--- config.mk ---
export PLATFORM = asap7
export DESIGN_NAME = kmc_npr_responder
export DESIGN_NICKNAME = d
export VERILOG_FILES = /design/src/rtl/kmc_npr_responder.sv
export SDC_FILE = /design/constraint.sdc
export NUM_CORES = 1
export LEC_CHECK = 0
export BUFFER_PORTS_ARGS = -buffer_cell BUFx2_ASAP7_75t_R
export CAP_MARGIN = 20
export CELL_PAD_IN_SITES_DETAIL_PLACEMENT = 1
export CELL_PAD_IN_SITES_GLOBAL_PLACEMENT = 1
export CORE_ASPECT_RATIO = 1.4
export CORE_MARGIN = 1
export CORE_UTILIZATION = 40
export CORNER = BC
export CTS_CLUSTER_DIAMETER = 15
export DETAILED_ROUTE_END_ITERATION = 6
export GPL_TIMING_DRIVEN = 0
export PLACE_DENSITY = 0.82
export SLEW_MARGIN = 40
export SYNTH_ARGS = -nofsm -noshare
export SYNTH_HDL_FRONTEND = slang
export SYNTH_SLANG_ARGS = --single-unit
--- constraint.sdc ---
# times in ps, capacitances in fF
create_clock -name clk -period 220 [get_ports clk]
set_clock_uncertainty 20 [all_clocks]
set_input_delay 11 -clock clk [delete_from_list [all_inputs] [get_ports clk]]
set_output_delay 11 -clock clk [all_outputs]
set_load 3 [all_outputs]
--- src/rtl/kmc_npr_responder.sv ---
// kmc_npr_responder: memory-side responder for KMC11 NPR (DMA) requests.
// Runs one word/byte memory cycle per device request; a memory cycle that
// times out pulses nxmERR and withholds devACKO so the requester sees NXM.
module kmc_npr_responder #(
  parameter int unsigned TIMEOUT = 100,
  parameter int unsigned AW      = 18
) (
  input  logic          clk,
  input  logic          rst,
  input  logic          devREQI,
  input  logic          devWRI,
  input  logic          devBYTEI,
  input  logic [AW-1:0] devADDRI,
  input  logic [15:0]   devDATAI,
  output logic          devACKO,
  output logic [15:0]   devDATAO,
  output logic          memREQO,
  output logic          memWRO,
  output logic [AW-1:0] memADDRO,
  output logic [1:0]    memBEO,
  output logic [15:0]   memDATAO,
  input  logic [15:0]   memDATAI,
  input  logic          memACKI,
  output logic          nxmERR,
  output logic          busy
);

  localparam logic [11:0] TMO = 12'(TIMEOUT);

  typedef enum logic [1:0] {IDLE, MEM, ACK, REL} state_t;

  state_t        state, state_d;
  logic [11:0]   timer, timer_d;
  logic          acko_d, req_d, wr_d, nxm_d;
  logic [AW-1:0] addr_d;
  logic [1:0]    be_d;
  logic [15:0]   wdata_d, rdata_d;

  assign busy = (state != IDLE);

  // Every output is registered; this block only computes next values.
  always_comb begin
    state_d = state;
    timer_d = timer;
    acko_d  = devACKO;
    req_d   = memREQO;
    wr_d    = memWRO;
    addr_d  = memADDRO;
    be_d    = memBEO;
    wdata_d = memDATAO;
    rdata_d = devDATAO;
    nxm_d   = nxmERR;
    case (state)
      IDLE: begin
        if (devREQI) begin
          req_d   = 1'b1;
          wr_d    = devWRI;
          addr_d  = {devADDRI[AW-1:1], 1'b0};
          be_d    = devBYTEI ? (devADDRI[0] ? 2'b10 : 2'b01) : 2'b11;
          wdata_d = devDATAI;
          timer_d = TMO;
          state_d = MEM;
        end
      end
      MEM: begin
        if (memACKI) begin
          req_d   = 1'b0;
          wr_d    = 1'b0;
          if (!memWRO) rdata_d = memDATAI;
          acko_d  = 1'b1;
          state_d = ACK;
        end else if (timer != '0) begin
          timer_d = timer - 12'd1;
        end else begin
          req_d   = 1'b0;
          wr_d    = 1'b0;
          nxm_d   = 1'b1;
          state_d = REL;
        end
      end
      ACK: begin
        acko_d  = 1'b0;
        state_d = REL;
      end
      REL: begin
        nxm_d = 1'b0;
        if (!devREQI) state_d = IDLE;
      end
      default: state_d = IDLE;
    endcase
  end

  // State and output registers; reset aborts any cycle in progress.
  always_ff @(posedge clk or negedge rst) begin
    if (!rst) begin
      state    <= IDLE;
      timer    <= TMO;
      devACKO  <= 1'b0;
      devDATAO <= '0;
      memREQO  <= 1'b0;
      memWRO   <= 1'b0;
      memADDRO <= '0;
      memBEO   <= '0;
      memDATAO <= '0;
      nxmERR   <= 1'b0;
    end else begin
      state    <= state_d;
      timer    <= timer_d;
      devACKO  <= acko_d;
      devDATAO <= rdata_d;
      memREQO  <= req_d;
      memWRO   <= wr_d;
      memADDRO <= addr_d;
      memBEO   <= be_d;
      memDATAO <= wdata_d;
      nxmERR   <= nxm_d;
    end
  end

endmodule

---- Word-level counts from Yosys, hierarchy flattened ----
Cells that the tools add are included.
word-level totals
  flip-flop bits (word level) ............. 69
  input port bits ......................... 56
cells by class
  add/subtract/negate cells ............... 1
  equal/unequal tests ..................... 10
  mux-type cells .......................... 22
  bitwise operators ....................... 1
  reduce and logical (&&, ||, !) cells .... 13
operators with widths
  cell                                                                   count
  12-bit two-way mux                                                     3
  12-bit case mux with 2 select lines                                    1
  2-bit two-way mux                                                      6
  2-bit inequality test, second input constant                           6
  3-bit AND reduction                                                    4
  12-bit nonzero test                                                    1
  12-bit by 1-bit subtractor with 12-bit output, second input constant   1
  1-bit case mux with 2 select lines                                     4
  2-bit case mux with 4 select lines                                     1
  2-bit nonzero test                                                     4
  1-bit two-way mux                                                      7
  2-bit equality test, second input constant                             2
  2-bit AND reduction                                                    2
  4-bit AND reduction                                                    1
  3-bit inequality test, second input constant                           1
  2-bit by 1-bit equality test with 1-bit output, second input constant  1
  2-bit logical NOT                                                      1
  1-bit inverter                                                         1

---- Depth between registers and ports, before layout ----
Gate-level depths: netlist of run 1.
  word-level depth ........................ 4
  gate-level depth with buffers ........... 6
  depth with buffers taken out ............ 4

---- Least setup slack after synthesis of run 1 ----
Ideal clock, no wire load.
  path kind ............................... register -> register
  start ................................... register timer[0]
  end ..................................... register timer[7]
  setup time .............................. 14.9 ps
  arrival ................................. 160.0 ps
  required time ........................... 185.1 ps
  slack ................................... 25.1 ps
  cell stages (with the launch flop) ...... 6
  period minus slack after synthesis ...... 194.9 ps
  path through ............................ DFFASRHQNx1 > AND4x1 > BUFx6f > AND3x4 > AO221x1 > AO32x1
between the ends
  word-level cells in the longest chain between the ends .. 4
RTL lines
  item                                           RTL line  RTL
  start, declared                                33        logic [11:0] timer, timer_d;
  start signal, assigned                         108       timer <= timer_d;
  12-bit by 1-bit subtractor with 12-bit output  73        timer_d = timer - 12'd1;
  12-bit two-way mux                             72        end else if (timer != '0) begin
  12-bit two-way mux                             66        if (memACKI) begin
  12-bit case mux with 2 select lines            53        case (state)
Parallel ways exist; a longest one is shown, timed or not. The select of a mux whose other input is x is not followed.
A chain may end at the register's enable or synchronous reset.

---- Worst setup path in the final report of run 1 ----
  start ................................... register state[0]
  end ..................................... register devDATAO[11]
between the ends
  word-level cells in the longest chain between the ends .. 2
RTL lines
  item                                            RTL line  RTL
  start, declared                                 32        state_t state, state_d;
  start signal, assigned                          107       state <= state_d;
  2-bit by 1-bit equality test with 1-bit output  53
  3-bit AND reduction (no source line)            -
  end signal, assigned                            110       devDATAO <= rdata_d;
  end, declared                                   16        output logic [15:0] devDATAO,
No other way between the ends.

==> results.py, run 1 <==
metrics = {
    "routing": {
        "wirelength_um": 1940,
        "dr_wl_m4_um": 186,
        "drc": 0,
        "wl_per_cell_um": 2.43,
        "route.vias.total": 4973,
        "m2_length_um": 553,
        "route.m3.wl_um": 1080,
        "drt_iter0_drc": 128,
        "ant_nets": 0,
        "viasPerCell": 6.22,
        "drtPass1Iterations": 4,
    },
    "clocking": {
        "cts_tree": "built",
        "cts_root_buffer": "BUFx4",
        "clk_latency_ps": 47,
        "numCtsBuffers": 9,
        "clkTransAtPathRegs_ps": 18,
        "cts_buffer_depth": 2,
        "clock-sinks": 69,
        "htree_levels": 3,
    },
    "cells_and_area": {
        "drive_above_1_share_pct": 54.8,
        "final_cell_mix": "BUFx2 (303), DFFASRHQNx1 (69), TIEHIx1 (69), INVx1 (62), AO21x1 (53)",
        "final_common_cell": "BUFx2",
        "seq_area_um2": 26.2,
        "antennaDiodeCount": 0,
        "area_growth_pct": 60.9,
        "nets": 758,
        "fill_cells": 1011,
        "finish.instance_area_um2": 77.6,
        "multiInputGateArea_um2": 17.7,
    },
    "run_status": {
        "status": "completed",
    },
    "sta": {
        "relSlewSlack_pct": 82.8,
        "timing.fmax_mhz": 4630,
        "finalSetupViolCount": 0,
        "whs_ps": 0.354,
        "finalCritPeriodShare_pct": 98.1,
        "timing_hold_violations_final": 0,
        "worst_pin_slew_ps": 54.9,
        "setup_ws_ps": 4.21,
        "drv_slew": 0,
        "min_period_ps": 216,
        "setup-tns-final_ps": 0,
    },
    "yosys": {
        "syn_area_um2": 48.2,
        "ys_async_sr_fraction_pct": 100,
        "synthCells": 326,
        "synth.distinct_cells": 35,
        "synth_warnings": 1,
        "syn_area_per_cell_um2": 0.148,
        "synth-seq-area-share_pct": 54.2,
        "synth_flop_cell": "DFFASRHQNx1",
        "yosys_register_bits": 69,
    },
    "global_route": {
        "grt_pass1_wl_um": 2320,
        "overflow": 0,
        "use_m2_pct": 20.7,
        "gr-usage-m3_pct": 24.9,
        "top_usage_layer": "M3",
        "grt_util_m4_pct": 2.67,
        "grt_use_total_pct": 11.0,
        "grt_pass1_vias": 4459,
        "grt_max_degree": 70,
    },
    "die": {
        "rows": 47,
        "fp.dieW_um": 11.3,
        "num_io_pins": 113,
        "core_um2": 117,
        "die_h_um": 15.0,
        "dieArea_um2": 169,
        "start_util_pct": 41.1,
    },
    "setup_path": {
        "cp_slowest_cell": "DFFASRHQNx1",
        "max_stage_delay_ps": 51,
        "worstSetupStartpointType": "flip-flop",
        "crit_family": "buffers and inverters",
        "crit_required_ps": 233,
        "critPathKind": "flip-flop to flip-flop",
        "crit_top_cell": "BUFx2",
        "worst_setup_path_end_kind": "flip-flop",
        "crit_fanout": 10,
        "crit_arrival_ps": 229,
        "worst-path-buf-inv": 4,
        "crit_chain": "BUFx6f, INVx6, AND4x2, BUFx2, AO21x1, BUFx2",
    },
    "run": {
        "max_cap_violations": 0,
    },
    "place": {
        "place.gp.congestion": 0.537,
        "place_area_um2": 62.0,
        "portBuffers": 110,
        "dp.final_hpwl_um": 854,
        "post-place-ws_ps": 14.1,
    },
    "power_and_ir_drop": {
        "leakagePower_uw": 0.0379,
        "peakVddDrop_mv": 7.84,
        "power_density_nw_per_um2": 33800,
    },
    "hold_path": {
        "hp-class": "primary input to flip-flop",
    },
}
## per-layer routing
layer  share of wire, %  vias up
M2                   29     2711
M3                   55      426
M4                  9.6      111
M6                    0        0
M1                    -     1725
M5                  6.4        0
M7                    0        -
## worst register-to-register path, delay by kind of cell, from the launching register on
kind	cells	stage delay, ps
and+or+nand+nor	1	35
DFF	1	51
AOI/OAI and AO/OA	1	19
buffers and inverters	4	76
## synthesized netlist by cell type (2+ instances only)
cell type	instances	share of area, %
AND2x2	36	6.5
AND3x1	7	1.3
AND4x1	2	0.42
AND4x2	4	0.97
AO21x1	53	9.6
AO221x1	4	1.2
AO32x1	2	0.48
AOI21x1	4	0.97
AOI221x1	2	0.85
AOI22x1	2	0.60
BUFx2	9	1.4
BUFx3	2	0.36
BUFx4f	2	0.48
BUFx6f	3	0.91
DFFASRHQNx1	69	54
INVx1	62	5.6
NAND2x1	9	1.6
NOR2x1	20	3.6
OA211x2	3	0.73
OA21x2	5	1.1
OA221x2	2	0.97
OAI21x1	2	0.48
OAI22x1	5	1.5
OR2x2	3	0.54
OR3x1	4	0.73
## per-stage QoR
stage	power [µW]	utilization (%)	instances
global route	2690	66.2	800
CTS	2480	61.9	738
detailed placement	2050	52.9	598
floorplan	1720	-	394
finish	2630	66.2	800
global placement	2030	52.9	598
## worst paths after layout
check / to / slack (ps) / start / depth (start not counted)
hold reg to reg: timer[10] / 19 / timer[10] / 1
max in group asynchronous: timer[10] / 109 / rst / 8
setup / recovery: devDATAO[11] / 4 / state[0] / 6
setup reg to reg: devDATAO[11] / 4 / state[0] / 6
hold / removal: memBEO[0] / 0.4 / devBYTEI / 6
min in group asynchronous: memADDRO[16] / 7 / rst / 7
## area by class of cell
class / instances / area share [%]
inverter: 63 / 3.65
clock buffer: 11 / 1.50
tap: 94 / 3.53
clock inverter: 4 / 0.376
timing repair buffer: 297 / 28.6
multi-input combinational: 176 / 22.8
sequential: 69 / 33.7
tie: 70 / 3.95
buffer: 16 / 1.94
## repair_timing
item	4_1_cts	5_1_grt
gates resized for setup	0	1
hold buffers	125	59
endpoints found under the hold margin	134	109
setup buffers	0	1
setup endpoints to repair	0	25
## power by group
part	internal (µW)	total, µW	switching, µW	leakage (µW)
registers	737	878	141	0.00784
logic	655	1430	777	0.0290
clock network	133	316	183	0.00108
total	1520	2630	1100	0.0379
## registers in the layout (all words and copies together), names as in the netlist
register / count
memDATAO: 16
devDATAO: 16
memREQO: 1
nxmERR: 1
state: 2
devACKO: 1
memWRO: 1
memADDRO: 17
timer: 12
memBEO: 2
## cells by family after synthesis
kind of cell,count (synthesis),synth area share (%)
flops,69,54.2
compound gates,86,19.0
other cells,2,0.181
simple gates,90,17.6
buf+inv,79,8.98
Power figures use the tool's default switching activity.
==> run 2: changes to the inputs <==
--- a/config.mk
+++ b/config.mk
@@ -17,6 +17,7 @@
 export DETAILED_ROUTE_END_ITERATION = 6
 export GPL_TIMING_DRIVEN = 0
 export PLACE_DENSITY = 0.82
+export REMOVE_ABC_BUFFERS = 1
 export SLEW_MARGIN = 40
 export SYNTH_ARGS = -nofsm -noshare
 export SYNTH_HDL_FRONTEND = slang
==> results.py, run 2 (synthesis results as in run 1) <==
metrics = {
    "die": {
        "num_io_pins": 113,
        "dieArea_um2": 169,
        "die_h_um": 15.0,
        "fp.dieW_um": 11.3,
        "start_util_pct": 41.1,
        "rows": 47,
        "core_um2": 117,
    },
    "setup_path": {
        "worstSetupStartpointType": "flip-flop",
        "crit_fanout": 10,
        "critPathKind": "flip-flop to flip-flop",
        "crit_required_ps": 232,
        "worst_setup_path_end_kind": "flip-flop",
        "crit_arrival_ps": 232,
    },
    "routing": {
        "route.m3.wl_um": 969,
        "dr_wl_m4_um": 168,
        "drt_iter0_drc": 63,
        "drc": 0,
        "m2_length_um": 579,
        "wirelength_um": 1800,
        "viasPerCell": 6.08,
        "route.vias.total": 4791,
        "top_layer": "M5",
        "wl_per_cell_um": 2.29,
        "ant_nets": 0,
        "drtPass1Iterations": 4,
    },
    "hold_path": {
        "hp-class": "primary input to flip-flop",
    },
    "global_route": {
        "overflow": 0,
        "grt_max_degree": 67,
        "grt_pass1_wl_um": 2180,
        "grt_pass1_vias": 4227,
        "grt_use_total_pct": 10.3,
    },
    "cells_and_area": {
        "finish.instance_area_um2": 76.4,
        "nets": 747,
        "largest_register_ffs": 17,
        "drive_above_1_share_pct": 54.0,
        "antennaDiodeCount": 0,
        "fill_cells": 1003,
        "largestRegisters": "memADDRO: 17 flops, devDATAO: 16 flops, memDATAO: 16 flops",
        "final_cell_mix": "BUFx2 (295), DFFASRHQNx1 (69), TIEHIx1 (69), INVx1 (62), AO21x1 (53)",
        "final_common_cell": "BUFx2",
        "regMostFlops": "memADDRO",
        "area_growth_pct": 58.4,
    },
    "clocking": {
        "cts_root_buffer": "BUFx4",
        "clkTransAtPathRegs_ps": 17,
        "numCtsBuffers": 9,
        "cts_tree": "built",
        "clk_latency_ps": 46,
        "cts_buffer_depth": 2,
        "clock-sinks": 69,
        "htree_levels": 3,
    },
    "sta": {
        "timing_hold_violations_final": 0,
        "drv_slew": 0,
        "timing.fmax_mhz": 4550,
        "worst_pin_slew_ps": 180,
        "finalCritPeriodShare_pct": 100,
        "finalSetupViolCount": 0,
        "setup_ws_ps": 0.0994,
        "min_period_ps": 220,
        "relSlewSlack_pct": 43.8,
    },
    "place": {
        "post-place-ws_ps": -44.5,
        "portBuffers": 111,
        "place_area_um2": 60.5,
        "dp.final_hpwl_um": 816,
        "place.gp.congestion": 0.535,
    },
    "power_and_ir_drop": {
        "power_density_nw_per_um2": 32900,
        "leakagePower_uw": 0.0360,
        "power.total_uw": 2520,
        "peakVddDrop_mv": 8.30,
    },
    "run": {
        "max_cap_violations": 0,
    },
    "run_status": {
        "status": "completed",
    },
}
-- run 2: cell count changes in the layout (fill, tap and decap cells not counted), sizes merged --
cell / delta
INV: -3
AND4: +1
BUF: -10
-- run 2: final timing paths --
check	start	endpoint	slack [ps]	cells after the start
setup / recovery	timer[1]	timer[2]	0.1	4
hold / removal	devBYTEI	memBEO[0]	2	6
setup reg to reg	timer[1]	timer[2]	0.1	4
hold reg to reg	memREQO	memREQO	19	1
max in group asynchronous	rst	timer[1]	100	7
min in group asynchronous	rst	timer[2]	12	7
-- run 2: where the power goes --
| part | switching (µW) | internal [µW] |
|---|---|---|
| sequential | 142 | 738 |
| clock | 162 | 162 |
| combinational | 735 | 575 |
| total | 1040 | 1480 |
-- run 2: worst max-delay path: stages, from the launching register on --
cell and delay (ps):
DFFASRHQNx1 56, AND4x2 49, AND4x2 38, NOR3x1 23, AOI22x1 16
-- run 2: metal layers --
layer / up-vias / GRT usage, %
M6: 0 / 0
M4: 86 / 2.35
M1: 1705 / -
M2: 2628 / 21.3
M7: - / 0
M3: 372 / 22.8
M5: 0 / 3.55
-- run 2: through the flow --
stage	hold slack, ps	std cells	TNS [ps]	utilization, %
2_1_floorplan	-34.8	378	-219	-
3_3_place_gp	5.96	583	-1474	51.6
3_5_place_dp	6.14	583	-1636	51.7
4_1_cts	-19.2	720	-1.05	60.8
5_1_grt	1.76	788	-7.49	65.2
6_report	1.55	788	0	65.2
-- run 2: area by class of cell --
class                           instances  area (µm²)  share of cell area, %
Tap cell                               94        2.74                   3.59
Timing Repair Buffer                  301        22.1                   29.0
Clock inverter                          1      0.0729                 0.0955
Multi-Input combinational cell        177        17.9                   23.4
Tie cell                               70        3.06                   4.01
Sequential cell                        69        26.2                   34.3
Inverter                               63        2.83                   3.70
Clock buffer                           13        1.47                   1.93
-- run 2: what timing repair did --
action / in CTS / in global routing
hold buffers: 121 / 63
setup buffers: 2 / 4
endpoints found under the setup margin: 64 / 48
hold endpoints to repair: 133 / 49
pin swaps: 0 / 2
gates cloned: 0 / 1
gates resized for setup: 3 / 1
==> run 3: changes to the inputs <==
--- a/config.mk
+++ b/config.mk
@@ -5,7 +5,6 @@
 export SDC_FILE = /design/constraint.sdc
 export NUM_CORES = 1
 export LEC_CHECK = 0
-export BUFFER_PORTS_ARGS = -buffer_cell BUFx2_ASAP7_75t_R
 export CAP_MARGIN = 20
 export CELL_PAD_IN_SITES_DETAIL_PLACEMENT = 1
 export CELL_PAD_IN_SITES_GLOBAL_PLACEMENT = 1
@@ -15,8 +14,9 @@
 export CORNER = BC
 export CTS_CLUSTER_DIAMETER = 15
 export DETAILED_ROUTE_END_ITERATION = 6
+export DONT_BUFFER_PORTS = 1
 export GPL_TIMING_DRIVEN = 0
-export PLACE_DENSITY = 0.82
+export PLACE_DENSITY_LB_ADDON = 0.1
 export REMOVE_ABC_BUFFERS = 1
 export SLEW_MARGIN = 40
 export SYNTH_ARGS = -nofsm -noshare
==> results.py, run 3 (synthesis results as in run 1) <==
metrics = {
    "cells_and_area": {
        "drive_above_1_share_pct": 49.0,
        "nets": 676,
        "final_common_cell": "BUFx2",
        "regMostFlops": "memADDRO",
        "area_growth_pct": 49.3,
        "largest_register_ffs": 17,
        "fill_cells": 943,
        "final_cell_mix": "BUFx2 (224), DFFASRHQNx1 (69), TIEHIx1 (69), INVx1 (62), AO21x1 (53)",
        "finish.instance_area_um2": 72.0,
        "multiInputGateArea_um2": 17.9,
        "seq_area_um2": 26.2,
        "antennaDiodeCount": 0,
        "largestRegisters": "memADDRO: 17 flops, devDATAO: 16 flops, memDATAO: 16 flops",
    },
    "clocking": {
        "cts_buffer_depth": 2,
        "cts_tree": "built",
        "clk_latency_ps": 46,
        "numCtsBuffers": 9,
        "cts_root_buffer": "BUFx4",
        "htree_levels": 3,
        "clock-sinks": 69,
        "clkTransAtPathRegs_ps": 17,
    },
    "sta": {
        "timing_hold_violations_final": 8,
        "min_period_ps": 213,
        "worst_pin_slew_ps": 98.4,
        "relSlewSlack_pct": 69.2,
        "finalCritPeriodShare_pct": 96.8,
        "drv_slew": 0,
        "setup_ws_ps": 6.98,
        "whs_ps": -18.0,
        "timing.fmax_mhz": 4690,
        "rsz0062_at_grt": "no",
        "finalSetupViolCount": 0,
    },
    "routing": {
        "drt_iter0_drc": 136,
        "wl_per_cell_um": 2.07,
        "wirelength_um": 1490,
        "route.vias.total": 4265,
        "drc": 0,
        "viasPerCell": 5.93,
        "dr_wl_m4_um": 138,
        "drtPass1Iterations": 4,
        "ant_nets": 0,
        "route.m3.wl_um": 790,
        "m2_length_um": 461,
        "top_layer": "M5",
    },
    "setup_path": {
        "r2r-start": "timer[0]",
        "critPathKind": "flip-flop to flip-flop",
        "crit_required_ps": 232,
        "cp-startpoint": "timer[0]",
        "worst-path-buf-inv": 0,
        "crit_arrival_ps": 225,
        "crit_top_cell": "AND4x2",
        "max_stage_delay_ps": 56,
        "crit_family": "simple AND/OR/NAND/NOR gates",
        "crit_fanout": 10,
        "worstSetupStartpointType": "flip-flop",
        "cp_slowest_cell": "DFFASRHQNx1",
        "worst_setup_path_end_kind": "flip-flop",
        "crit_chain": "AND4x2, AND4x2, NOR3x1, AOI22x1",
    },
    "die": {
        "start_util_pct": 41.1,
        "fp.dieW_um": 11.3,
        "core_um2": 117,
        "die_h_um": 15.0,
        "dieArea_um2": 169,
        "rows": 47,
        "num_io_pins": 113,
    },
    "power_and_ir_drop": {
        "power.total_uw": 2340,
        "power_density_nw_per_um2": 32500,
        "peakVddDrop_mv": 7.80,
        "leakagePower_uw": 0.0344,
    },
    "place": {
        "post-place-ws_ps": -41.2,
        "place.gp.congestion": 0.525,
        "dp.final_hpwl_um": 703,
        "portBuffers": 0,
        "place_area_um2": 52.4,
    },
    "hold_path": {
        "hold_start": "memDATAI[13]",
        "hp-class": "primary input to flip-flop",
    },
    "global_route": {
        "grt_pass1_vias": 3556,
        "grt_max_degree": 70,
        "grt_pass1_wl_um": 1780,
        "overflow": 0,
        "grt_use_total_pct": 8.34,
    },
    "run": {
        "max_cap_violations": 0,
    },
    "run_status": {
        "status": "finished with violations",
        "violations": "hold timing",
    },
}
-- run 3: worst paths after layout --
check                               end  slack, ps  depth (start not counted)
setup / recovery               timer[2]          7                          4
hold / removal             devDATAO[13]        -18                          4
setup reg to reg               timer[2]          7                          4
hold reg to reg                timer[3]         19                          1
max in group asynchronous      timer[2]         93                          9
min in group asynchronous   memDATAO[1]          4                          7
-- run 3: cell type report --
| cell class | count | area share, % |
|---|---|---|
| flip-flops and latches | 69 | 36.3 |
| multi-input cells | 177 | 24.9 |
| repair buffers | 230 | 24.2 |
| tie cells | 70 | 4.25 |
| inverters | 63 | 3.93 |
| well taps | 94 | 3.81 |
| clock buffers | 14 | 2.43 |
| clock inverters | 2 | 0.223 |
-- run 3: power by group --
group	total [µW]	internal, µW	switching (µW)	leakage [µW]
logic	1100	443	658	0.0250
clock network	370	200	170	0.00153
registers	870	737	132	0.00784
total	2340	1380	960	0.0344
-- run 3: what timing repair did --
action	in CTS	in global routing
pin swaps	0	2
setup buffers	4	0
resized for setup	3	1
hold buffers	103	121
endpoints found under the setup margin	64	17
cloned	0	1
endpoints found under the hold margin	138	118
-- run 3: per-layer routing --
| metal | vias to the layer above | track usage [%] |
|---|---|---|
| M1 | 1565 | - |
| M2 | 2319 | 16.5 |
| M3 | 289 | 17.4 |
| M4 | 92 | 2.84 |
| M5 | 0 | 3.98 |
| M6 | 0 | 0 |
| M7 | - | 0 |
-- run 3: per-stage QoR --
stage / cells / util (%) / TNS [ps]
CTS: 595 / 53.2 / 0
global route: 719 / 61.4 / 0
floorplan: 378 / - / -219
detailed placement: 472 / 44.7 / -1522
finish: 719 / 61.4 / 0
global placement: 472 / 44.7 / -1466
-- run 3: worst register-to-register path: cells and delay by family, from the launching register on --
family	cells	stage delay [ps]
flops	1	56
compound gates	1	14
simple gates	3	109
